===== config.mk =====
export PLATFORM = asap7
export DESIGN_NAME = fir_tap_sequencer_flat
export DESIGN_NICKNAME = d
export VERILOG_FILES = /design/src/rtl/fir_tap_sequencer_if.sv /design/src/rtl/fir_tap_sequencer.sv /design/src/flat_wrapper.sv
export SDC_FILE = /design/constraint.sdc
export NUM_CORES = 1
export LEC_CHECK = 0
export BUFFER_PORTS_ARGS = -buffer_cell BUFx2_ASAP7_75t_R
export CORE_ASPECT_RATIO = 1.5
export CORE_MARGIN = 3
export CORE_UTILIZATION = 45
export CORNER = BC
export CTS_BUF_LIST = BUFx2_ASAP7_75t_R BUFx4_ASAP7_75t_R BUFx8_ASAP7_75t_R
export CTS_CLUSTER_DIAMETER = 40
export CTS_CLUSTER_SIZE = 14
export DETAILED_ROUTE_END_ITERATION = 12
export PLACE_DENSITY_LB_ADDON = 0.3
export SLEW_MARGIN = 0
export SYNTH_ARGS = -nofsm -noshare
export SYNTH_HDL_FRONTEND = slang
export SYNTH_SLANG_ARGS = --single-unit
export TNS_END_PERCENT = 10

===== constraint.sdc =====
# times in ps, capacitances in fF
create_clock -name clk -period 450 [get_ports clk]
set_input_delay 0 -clock clk [delete_from_list [all_inputs] [get_ports clk]]
set_output_delay 0 -clock clk [all_outputs]
set_load 0.5 [all_outputs]

===== src/rtl/fir_tap_sequencer_if.sv =====
// Handshake and datapath-control bundle between the FIR tap sequencer and
// its window register, coefficient ROM, MAC and downstream consumer.
interface fir_tap_sequencer_if #(
  parameter int GAIN_W = 4
);
  logic              sample_valid_i;
  logic              sample_ready_o;
  logic              shift_en_o;
  logic [7:0]        tap_addr_o;
  logic              mac_en_o;
  logic              mac_clr_o;
  logic [32:0]       mac_result_i;
  logic [GAIN_W-1:0] gain_i;
  logic [15:0]       out_data_o;
  logic              out_valid_o;
  logic              out_ready_i;
  logic              busy_o;
  logic              overrun_o;

  modport master (
    input  sample_valid_i, mac_result_i, gain_i, out_ready_i,
    output sample_ready_o, shift_en_o, tap_addr_o, mac_en_o, mac_clr_o,
           out_data_o, out_valid_o, busy_o, overrun_o
  );

  modport slave (
    output sample_valid_i, mac_result_i, gain_i, out_ready_i,
    input  sample_ready_o, shift_en_o, tap_addr_o, mac_en_o, mac_clr_o,
           out_data_o, out_valid_o, busy_o, overrun_o
  );
endinterface


===== src/rtl/fir_tap_sequencer.sv =====
// FIR control FSM: per accepted sample, walk all taps through the MAC, drain
// the MAC pipeline, apply gain shift with saturation and hand off one word.
module fir_tap_sequencer #(
  parameter int NUM_TAPS = 10,
  parameter int MAC_LAT  = 2,
  parameter int GAIN_W   = 4
) (
  input logic                 clk,
  input logic                 reset,
  fir_tap_sequencer_if.master bus
);
  localparam int DW = (MAC_LAT > 1) ? $clog2(MAC_LAT) : 1;

  typedef enum logic [2:0] {IDLE, ISSUE, DRAIN, CAPTURE, OUTPUT} state_t;

  state_t              state;
  logic [7:0]          tap_cnt;
  logic [DW-1:0]       drn_cnt;
  logic                accept;
  logic [GAIN_W-1:0]   gain;
  logic signed [32:0]  shifted;
  logic [15:0]         sat;

  // A new sample can enter on the same cycle the previous result is taken.
  assign bus.sample_ready_o = (state == IDLE) || ((state == OUTPUT) && bus.out_ready_i);
  assign accept             = bus.sample_valid_i && bus.sample_ready_o;
  assign bus.shift_en_o     = accept;
  assign bus.tap_addr_o     = tap_cnt;

  assign gain    = bus.gain_i;
  assign shifted = $signed(bus.mac_result_i) >>> gain;

  always_comb begin
    sat = shifted[15:0];
    if (shifted > 33'sd32767)       sat = 16'h7FFF;
    else if (shifted < -33'sd32768) sat = 16'h8000;
  end

  always_ff @(posedge clk) begin
    if (reset) begin
      state           <= IDLE;
      tap_cnt         <= '0;
      drn_cnt         <= '0;
      bus.mac_en_o    <= 1'b0;
      bus.mac_clr_o   <= 1'b0;
      bus.out_valid_o <= 1'b0;
      bus.out_data_o  <= '0;
      bus.busy_o      <= 1'b0;
      bus.overrun_o   <= 1'b0;
    end else begin
      // Dropped samples never disturb the running computation.
      if (bus.sample_valid_i && !bus.sample_ready_o) bus.overrun_o <= 1'b1;
      case (state)
        IDLE: begin
          if (accept) begin
            state         <= ISSUE;
            tap_cnt       <= '0;
            bus.mac_en_o  <= 1'b1;
            bus.mac_clr_o <= 1'b1;
            bus.busy_o    <= 1'b1;
          end
        end
        ISSUE: begin
          bus.mac_clr_o <= 1'b0;
          if (tap_cnt == 8'(NUM_TAPS - 1)) begin
            state        <= DRAIN;
            tap_cnt      <= '0;
            bus.mac_en_o <= 1'b0;
            drn_cnt      <= DW'(MAC_LAT - 1);
          end else begin
            tap_cnt <= tap_cnt + 8'd1;
          end
        end
        DRAIN: begin
          if (drn_cnt == '0) state <= CAPTURE;
          else               drn_cnt <= drn_cnt - DW'(1);
        end
        CAPTURE: begin
          bus.out_data_o  <= sat;
          bus.out_valid_o <= 1'b1;
          state           <= OUTPUT;
        end
        OUTPUT: begin
          if (bus.out_ready_i) begin
            bus.out_valid_o <= 1'b0;
            if (accept) begin
              state         <= ISSUE;
              tap_cnt       <= '0;
              bus.mac_en_o  <= 1'b1;
              bus.mac_clr_o <= 1'b1;
            end else begin
              state      <= IDLE;
              bus.busy_o <= 1'b0;
            end
          end
        end
        default: state <= IDLE;
      endcase
    end
  end
endmodule


===== src/flat_wrapper.sv =====
// flat-port wrapper written by rule: the top's interface ports become plain ports
module fir_tap_sequencer_flat 
#(
  parameter int NUM_TAPS = 10,
  parameter int MAC_LAT  = 2,
  parameter int GAIN_W   = 4
)
  (clk, reset, bus_sample_valid_i, bus_mac_result_i, bus_gain_i, bus_out_ready_i, bus_sample_ready_o, bus_shift_en_o, bus_tap_addr_o, bus_mac_en_o, bus_mac_clr_o, bus_out_data_o, bus_out_valid_o, bus_busy_o, bus_overrun_o);
  fir_tap_sequencer_if #(.GAIN_W(GAIN_W)) bus_i ();
  input logic clk;
  input logic reset;
  input wire logic [$bits(bus_i.sample_valid_i)-1:0] bus_sample_valid_i;
  input wire logic [$bits(bus_i.mac_result_i)-1:0] bus_mac_result_i;
  input wire logic [$bits(bus_i.gain_i)-1:0] bus_gain_i;
  input wire logic [$bits(bus_i.out_ready_i)-1:0] bus_out_ready_i;
  output wire logic [$bits(bus_i.sample_ready_o)-1:0] bus_sample_ready_o;
  output wire logic [$bits(bus_i.shift_en_o)-1:0] bus_shift_en_o;
  output wire logic [$bits(bus_i.tap_addr_o)-1:0] bus_tap_addr_o;
  output wire logic [$bits(bus_i.mac_en_o)-1:0] bus_mac_en_o;
  output wire logic [$bits(bus_i.mac_clr_o)-1:0] bus_mac_clr_o;
  output wire logic [$bits(bus_i.out_data_o)-1:0] bus_out_data_o;
  output wire logic [$bits(bus_i.out_valid_o)-1:0] bus_out_valid_o;
  output wire logic [$bits(bus_i.busy_o)-1:0] bus_busy_o;
  output wire logic [$bits(bus_i.overrun_o)-1:0] bus_overrun_o;
  assign bus_i.sample_valid_i = bus_sample_valid_i;
  assign bus_i.mac_result_i = bus_mac_result_i;
  assign bus_i.gain_i = bus_gain_i;
  assign bus_i.out_ready_i = bus_out_ready_i;
  assign bus_sample_ready_o = bus_i.sample_ready_o;
  assign bus_shift_en_o = bus_i.shift_en_o;
  assign bus_tap_addr_o = bus_i.tap_addr_o;
  assign bus_mac_en_o = bus_i.mac_en_o;
  assign bus_mac_clr_o = bus_i.mac_clr_o;
  assign bus_out_data_o = bus_i.out_data_o;
  assign bus_out_valid_o = bus_i.out_valid_o;
  assign bus_busy_o = bus_i.busy_o;
  assign bus_overrun_o = bus_i.overrun_o;
  fir_tap_sequencer #(.NUM_TAPS(NUM_TAPS), .MAC_LAT(MAC_LAT), .GAIN_W(GAIN_W)) u_core (.clk(clk), .reset(reset), .bus(bus_i));
endmodule

==> results of run 1 <==
==> logic make-up after synthesis <==
logic type      count (synthesis)  synth area share
flops                          33            0.1789
xor+xnor                        1          0.002981
compound gates                196            0.4344
simple gates                  158            0.2707
buf+inv                       105            0.1130
==> worst max-delay path, cell delays in order <==
cell,delay [ps]
BUFx2,47
INVx1,80
OA211x2,65
OA33x2,29
OA211x2,28
OR5x1,30
OA31x2,29
NOR3x2,18
AO32x1,25
==> cell usage after synthesis (all sizes together) (3+ instances only) <==
master  count  share of area
OA211      82           0.18
INV        64          0.052
BUF        41          0.061
NAND2      38          0.063
OR3        36          0.059
AND2       35          0.057
DFFHQN     33           0.18
AO21       27          0.044
OA21       26          0.049
OR2        16          0.026
AO32       11          0.024
AOI21      11          0.024
OAI21      10          0.022
OA33        8          0.022
OR4         7          0.013
AND3        6         0.0098
AND4        6          0.011
NOR2        6         0.0098
AOI211      4          0.013
AOI221      4          0.015
OR5         4         0.0087
AO221       3         0.0081
NOR3        3          0.011
OA31        3          0.012
==> path summary, 6_finish.rpt <==
path / slack [ps] / startpoint / endpoint / cells past startpoint
setup / recovery: 121 / bus_gain_i[0] / u_core.bus.out_data_o[3] / 9
hold / removal: 7 / reset / u_core.state[2] / 5
setup reg to reg: 209 / u_core.state[2] / u_core.bus.out_data_o[10] / 5
hold reg to reg: 36 / u_core.bus.mac_en_o / u_core.bus.mac_en_o / 1
==> metal layers <==
| metal | up-vias | share of wire | track usage |
|---|---|---|---|
| M5 | 2 | 0.039 | 0.01584 |
| M3 | 294 | 0.49 | 0.1125 |
| M7 | - | 0 | 0 |
| M6 | 0 | 0 | 0 |
| M4 | 41 | 0.12 | 0.02556 |
| M1 | 1917 | - | - |
| M2 | 2547 | 0.35 | 0.1078 |
==> sequential cells by signal, summed over array words and instances (netlist names) <==
| signal | count |
|---|---|
| u_core.bus.out_valid_o | 1 |
| u_core.bus.out_data_o | 16 |
| u_core.drn_cnt | 1 |
| u_core.bus.overrun_o | 1 |
| u_core.bus.busy_o | 1 |
| u_core.bus.mac_en_o | 1 |
| u_core.bus.mac_clr_o | 1 |
| u_core.state | 3 |
| u_core.bus.tap_addr_o | 8 |
==> where the power goes <==
part           internal, uW  switching (uW)  total (uW)  leakage [uW]
clock network          31.0            43.7        74.7      0.000576
registers               112            1.93         114       0.00542
logic                  70.8            67.1         138        0.0313
total                   214             113         327        0.0373
==> through the flow <==
step | utilization | setup WS [ps] | instance area, um2 | hold slack [ps] | instances
2_1_floorplan | - | 220.6 | 53.80 | -3.318 | 493
3_3_place_gp | 0.5147 | 80.03 | 59.08 | 23.44 | 625
3_5_place_dp | 0.5147 | 77.24 | 59.08 | 23.06 | 625
4_1_cts | 0.5272 | 126.3 | 60.51 | 5.897 | 642
5_1_grt | 0.5272 | 106.5 | 60.51 | 7.902 | 642
6_report | 0.5272 | 121.5 | 60.51 | 6.769 | 642
==> area by class of cell <==
| class | count | area (um2) |
|---|---|---|
| clock inverter | 3 | 0.2624 |
| multi-input combinational | 355 | 38.10 |
| timing repair buffer | 86 | 6.415 |
| fill | 656 | 54.27 |
| clock buffer | 5 | 0.5103 |
| sequential | 33 | 9.623 |
| tap | 96 | 2.799 |
| inverter | 64 | 2.799 |
==> impl_metrics.tcl, run 1 <==
set metrics [dict create \
    drtAntennaViolNets 0 \
    wl_m3_um 663 \
    clkLatencyLatePin_ps 42 \
    gp_congestion 0.5374 \
    cap_violations 0 \
    p_leak_uw 0.03729 \
    startpoint_type "input pin" \
    synth_top_flop_cell "DFFHQNx1" \
    status "finished clean" \
    die_h_um 19.39 \
    total_power_uw 326.6 \
    setup_tns_ps 0 \
    drive_gt1_frac 0.4982 \
    dieArea_um2 289.4 \
    crit_required_ps 483 \
    cp_data_arrival_time_ps 361 \
    p_per_area_nw_per_um2 5397 \
    tritoncts "built" \
    viasPerCell 7.478 \
    grt_pass1_vias 4373 \
    min_period_ps 328.5 \
    hold_class "in2reg" \
    syn_area_um2 53.80 \
    drc 0 \
    ys_warn_count 1 \
    grt_max_degree 44 \
    tightestPinTransition_ps 153.1 \
    syn-instance-count 493 \
    peakVddDrop_v 0.001584 \
    overflow 0 \
    grt_pass1_wl_um 2128 \
    cp-end-kind "flip-flop" \
    ctsResizeCount 0 \
    dpl.hpwl_um 1108 \
    io_buffers 71 \
    root_buffer "BUFx4" \
    fp.coreArea_um2 114.8 \
    cts.clk_slew.worst_paths_ps 17 \
    synth.net_count 534 \
    final.period_utilization 0.7301 \
    cts_buffer_depth 2 \
    grt_setup_unrepaired "no" \
    area_growth_syn_to_layout_pct 12.47 \
    fmax_mhz 3044 \
    worst_clock_skew_ps 2.561 \
    worstSetupPathType "in2reg" \
    routed_wl_um 1354 \
    m2_length_um 469 \
    ys_ff_latch 33 \
    nNetsFinal 586 \
    synth.avg_cell_area_um2 0.1091 \
    drtIter0Drc 121 \
    routedWlPerCell_um 2.109 \
    cts_buffers 5 \
    slew_headroom 0.5216 \
    io_pins 72 \
    finalHoldViolCount 0 \
    vias 4801 \
    yosysSeqAreaShare 0.1789 \
    final-setup-viol-count 0 \
    cp_max_fo 43 \
    drv_slew 0 \
    synth_cell_types 36 \
    htree_levels 2 \
    wl_m4_um 168 \
    cts_setup_buffers 0 \
    layout_commonest_cell "OA211x2" \
    die_x_um 14.93 \
    hold_buffers 9 \
    grt_use_total 0.05421 \
    antenna_cells 0 \
    cts.sinks 33 \
    start_util 0.4687 \
    drtPass1Iterations 4 \
    final_cell_mix "82 x OA211x2, 80 x BUFx2, 64 x INVx1, 37 x NAND2x1, 36 x OR3x1" \
    num_rows 48 \
    ys_async_sr_fraction 0 \
]
No activity file was read; power rests on OpenSTA's default activity.
==> run 2: changes to the inputs <==
Clock period 450 ps to 330 ps, I/O delays scaled along.
==> impl_metrics.tcl, run 2 (synthesis gave the netlist of run 1 again) <==
set metrics [dict create \
    status "finished clean" \
    slew_headroom 0.7431 \
    cp_data_arrival_time_ps 297 \
    reg2regPathDepth 6 \
    hold_class "in2reg" \
    fmax_mhz 3721 \
    final-setup-viol-count 0 \
    die_x_um 14.93 \
    dieArea_um2 289.4 \
    final_cell_mix "82 x OA211x2, 81 x BUFx2, 64 x INVx1, 37 x NAND2x1, 36 x OR3x1" \
    vias 4804 \
    crit_required_ps 359 \
    drtAntennaViolNets 0 \
    final_area_um2 60.92 \
    layout_commonest_cell "OA211x2" \
    antenna_cells 0 \
    worstSetupPathType "in2reg" \
    fillers 685 \
    cts_buffers 5 \
    final.period_utilization 0.8144 \
    start_util 0.4687 \
    dpl.hpwl_um 1103 \
    p_leak_uw 0.03769 \
    nNetsFinal 590 \
    gp_congestion 0.5574 \
    grt_pass1_wl_um 2069 \
    grt_pass1_vias 4286 \
    routed_wl_um 1341 \
    htree_levels 2 \
    grt_setup_unrepaired "no" \
    regMostFlops "u_core.bus.out_data_o" \
    drive_gt1_frac 0.5018 \
    fp.coreArea_um2 114.8 \
    sw_frac_of_total 0.3239 \
    switchingPower_uw 146.1 \
    cts_buffer_depth 2 \
    cap_violations 0 \
    startpoint_type "input pin" \
    cp_max_fo 27 \
    routedWlPerCell_um 2.076 \
    clkPwrFrac 0.237 \
    cts.clk_slew.worst_paths_ps 16 \
    io_pins 72 \
    io_buffers 71 \
    worst_hold_path.num_cells 5 \
    finalHoldViolCount 0 \
    root_buffer "BUFx4" \
    p_int_uw 305.0 \
    drv_slew 0 \
    peakVddDrop_v 0.002661 \
    num_rows 48 \
    setup_tns_ps 0 \
    cp-end-kind "flip-flop" \
    tightestPinTransition_ps 82.21 \
    worst_clock_skew_ps 2.306 \
    grt_use_total 0.05256 \
    clkLatencyLatePin_ps 41 \
    drc 0 \
    cts.sinks 33 \
    placed_area_um2 59.43 \
    hold_slack_ps 7.147 \
    drtPass1Iterations 4 \
    largest_reg_flops 16 \
    grt_max_degree 50 \
    power_frac_comb 0.417 \
    viasPerCell 7.437 \
    area_growth_syn_to_layout_pct 13.23 \
    drtIter0Drc 108 \
    min_period_ps 268.8 \
    seqPwrFrac 0.345 \
    cts_setup_buffers 0 \
    p_per_area_nw_per_um2 7407 \
    overflow 0 \
    tritoncts "built" \
    die_h_um 19.39 \
]
[run 2: changes by cell type in the layout (fill, tap and decap cells not counted)]
cell | before | now
BUFx2 | 80 | 81
INVx4 | 1 | 0
BUFx8 | 0 | 1
INVx5 | 1 | 0
BUFx3 | 5 | 9
[run 2: area by class of cell]
cell class / instances / area, um2 / area share
Inverter: 64 / 2.799 / 0.04596
Sequential cell: 33 / 9.623 / 0.1580
Tap cell: 96 / 2.799 / 0.04596
Clock inverter: 1 / 0.07290 / 0.001197
Multi-Input combinational cell: 355 / 38.10 / 0.6254
Clock buffer: 7 / 0.7582 / 0.01245
Timing Repair Buffer: 90 / 6.765 / 0.1111
[run 2: critical path, cell delays in order]
cell and delay (ps):
BUFx2 36, INVx1 50, OA211x2 50, OR5x1 32, OA211x2 26, OR5x1 33, OA31x2 28, OA211x2 27
AOI211x1 11
[run 2: path summary, 6_finish.rpt]
kind	from	to	slack, ps
min reg2reg	u_core.bus.mac_en_o	u_core.bus.mac_en_o	37
max reg2reg	u_core.state[0]	u_core.bus.tap_addr_o[7]	127
max	bus_gain_i[0]	u_core.bus.out_data_o[11]	61
min	reset	u_core.state[2]	7
[run 2: layer usage]
layer / vias up / wire length (um) / part of all wire / global-route usage
M1: 1925 / - / - / -
M2: 2564 / 460 / 0.34 / 0.1022
M3: 271 / 651 / 0.49 / 0.1077
M4: 44 / 166 / 0.12 / 0.02596
M5: 0 / 62 / 0.046 / 0.01880
M6: 0 / 0 / 0 / 0
M7: - / 0 / 0 / 0
[run 2: per-stage QoR]
stage / total power, uW / utilization / worst slack, ps / std cells
2_1_floorplan: 319.5 / - / 100.6 / 493
3_3_place_gp: 345.7 / 0.5178 / 19.76 / 629
3_5_place_dp: 346.2 / 0.5178 / 18.19 / 629
4_1_cts: 451.5 / 0.5307 / 65.87 / 646
5_1_grt: 463.6 / 0.5307 / 53.05 / 646
6_report: 451.2 / 0.5307 / 61.25 / 646
[run 2: power by group through the flow]
stage | registers (uW) | logic (uW) | clock network [uW]
floorplan | 160 | 160 | 0
global placement | 161 | 185 | 0
detailed placement | 161 | 185 | 0
CTS | 156 | 188 | 108
global route | 156 | 196 | 112
finish | 156 | 188 | 107
[run 2: timing repair]
item	4_1_cts	5_1_grt
endpoints found under the hold margin	13	0
hold buffers	9	0
resized for setup	0	0
==> run 3: changes to the inputs <==
Settings changed: ABC_AREA set to 1.
Clock period 330 ps to 250 ps, I/O delays scaled along.
==> impl_metrics.tcl, run 3 <==
set metrics [dict create \
    status "finished clean" \
    drc 0 \
    crit_top_cell "NAND2x1" \
    cts.clk_slew.worst_paths_ps 14 \
    regMostFlops "u_core.bus.out_data_o" \
    wl_m4_um 145 \
    layout_commonest_cell "NAND2x1" \
    dieArea_um2 322.4 \
    final_area_um2 70.33 \
    area_growth_syn_to_layout_pct 10.85 \
    p_per_area_nw_per_um2 10340 \
    io_pins 72 \
    drtAntennaViolNets 0 \
    grt_pass1_wl_um 2221 \
    die_x_um 15.70 \
    final_util 0.5183 \
    worst_clock_skew_ps 1.579 \
    ys_ff_latch 33 \
    startpoint_type "flip-flop" \
    synth.avg_cell_area_um2 0.1051 \
    io_buffers 71 \
    grt_pass1_vias 4779 \
    dpl.hpwl_um 1171 \
    slowest_delay_ps 48 \
    grt_max_degree 39 \
    tightestPinTransition_ps 86.52 \
    final_cell_mix "109 x NAND2x1, 99 x AOI21x1, 80 x BUFx2, 77 x INVx1, 56 x OAI21x1" \
    viasPerCell 6.372 \
    largest_reg_flops 16 \
    syn-instance-count 604 \
    final.period_utilization 0.8727 \
    drive_gt1_frac 0.2507 \
    vias 4932 \
    hold_class "in2reg" \
    synth.net_count 645 \
    synth_common_cells "109 x NAND2x1, 99 x AOI21x1, 77 x INVx1" \
    drv_slew 0 \
    syn_area_um2 63.45 \
    yosysMostFrequentCell "NAND2x1" \
    drtPass1Iterations 2 \
    highest_layer "M5" \
    tritoncts "built" \
    nNetsFinal 710 \
    cap_violations 0 \
    cp_max_fo 5 \
    routed_wl_um 1339 \
    start_util 0.4676 \
    htree_levels 2 \
    grt_setup_unrepaired "no" \
    clkLatencyLatePin_ps 40 \
    cts.sinks 33 \
    reg2regPathDepth 11 \
    finalHoldViolCount 0 \
    m2_length_um 466 \
    routedWlPerCell_um 1.730 \
    worstSetupPathType "reg2reg" \
    crit_required_ps 283 \
    cts_buffers 5 \
    cp_data_arrival_time_ps 251 \
    drtIter0Drc 46 \
    slowest_stage "DFFHQNx1" \
    antenna_cells 0 \
    p_leak_uw 0.04228 \
    synth_top_flop_cell "DFFHQNx1" \
    synth.area.top_cells "AOI21x1 18%, DFFHQNx1 15%, NAND2x1 15%, OAI21x1 10%, AO21x1 7.3%" \
    synth_top_area_share 0.1820 \
    placed_area_um2 68.76 \
    die_h_um 20.54 \
    total_power_uw 727.0 \
    critical_path.cell_chain "AND3x1, NAND2x1, NAND2x1, AND2x4, NOR2x1, INVx1, NAND2x1, NOR2x1, INVx1, NAND2x1, AND3x1" \
    worst_hold_path.num_cells 4 \
    final-setup-viol-count 0 \
    overflow 0 \
    cts_buffer_depth 2 \
    ys_warn_count 1 \
    slew_headroom 0.7296 \
    fp.coreArea_um2 135.7 \
    fmax_mhz 4583 \
    fillers 776 \
    grt_use_total 0.05045 \
    root_buffer "BUFx4" \
    yosysSeqAreaShare 0.1517 \
    ys_async_sr_fraction 0 \
    peakVddDrop_v 0.004330 \
    yosys.area.top_type "AOI21x1" \
    num_rows 52 \
    synth_cell_types 31 \
    setup_tns_ps 0 \
    gp_congestion 0.5134 \
    wl_m3_um 673 \
    min_period_ps 218.2 \
    cp-end-kind "flip-flop" \
]
## run 3: routing by layer
| layer | vias to the layer above | GRT usage |
|---|---|---|
| M7 | - | 0 |
| M6 | 0 | 0 |
| M5 | 0 | 0.01516 |
| M4 | 42 | 0.02428 |
| M3 | 180 | 0.1048 |
| M2 | 2612 | 0.09958 |
| M1 | 2098 | - |
## run 3: layout make-up
cell class,count,area [um2],area share
multi-input cells,456,45.75,0.6505
flip-flops and latches,33,9.623,0.1368
repair buffers,91,7.144,0.1016
inverters,82,3.864,0.05493
well taps,104,3.033,0.04312
clock buffers,7,0.8602,0.01223
clock inverters,1,0.05832,0.0008292
## run 3: worst max-delay path: cells and delay by family, from the launching register on
| family | cells | cell delay, ps |
|---|---|---|
| simple gates | 9 | 132 |
| buf+inv | 2 | 29 |
| flops | 1 | 48 |
## run 3: what timing repair did
item	in CTS	in global routing
hold endpoints to repair	22	0
hold buffers	9	0
setup buffers	0	0
gates resized for setup	0	0
## run 3: logic make-up after synthesis
logic type      count (synthesis)  synth area share
compound gates                233            0.4019
simple gates                  223            0.3192
buf+inv                       115            0.1273
flops                          33            0.1517
## run 3: worst paths after layout
check / startpoint / endpoint / slack, ps
setup / recovery: u_core.state[0] / u_core.bus.tap_addr_o[3] / 32
hold / removal: bus_sample_valid_i / u_core.bus.overrun_o / 2
hold reg to reg: u_core.bus.out_data_o[1] / u_core.bus.out_data_o[1] / 46
setup reg to reg: u_core.state[0] / u_core.bus.tap_addr_o[3] / 32
## run 3: stage by stage
step / hold WS [ps] / cells / setup slack [ps]
after global routing: 1.369 / 774 / 25.10
after detailed placement: 27.37 / 757 / 1.407
final: 1.982 / 774 / 31.82
after floorplan: 4.834 / 604 / 20.89
after global placement: 26.98 / 757 / 2.907
after CTS: 0.3544 / 774 / 34.08
## run 3: report_power, final
group	switching, uW	internal [uW]
sequential	7.36	218
combinational	210	140
clock	66.1	84.7
total	284	443
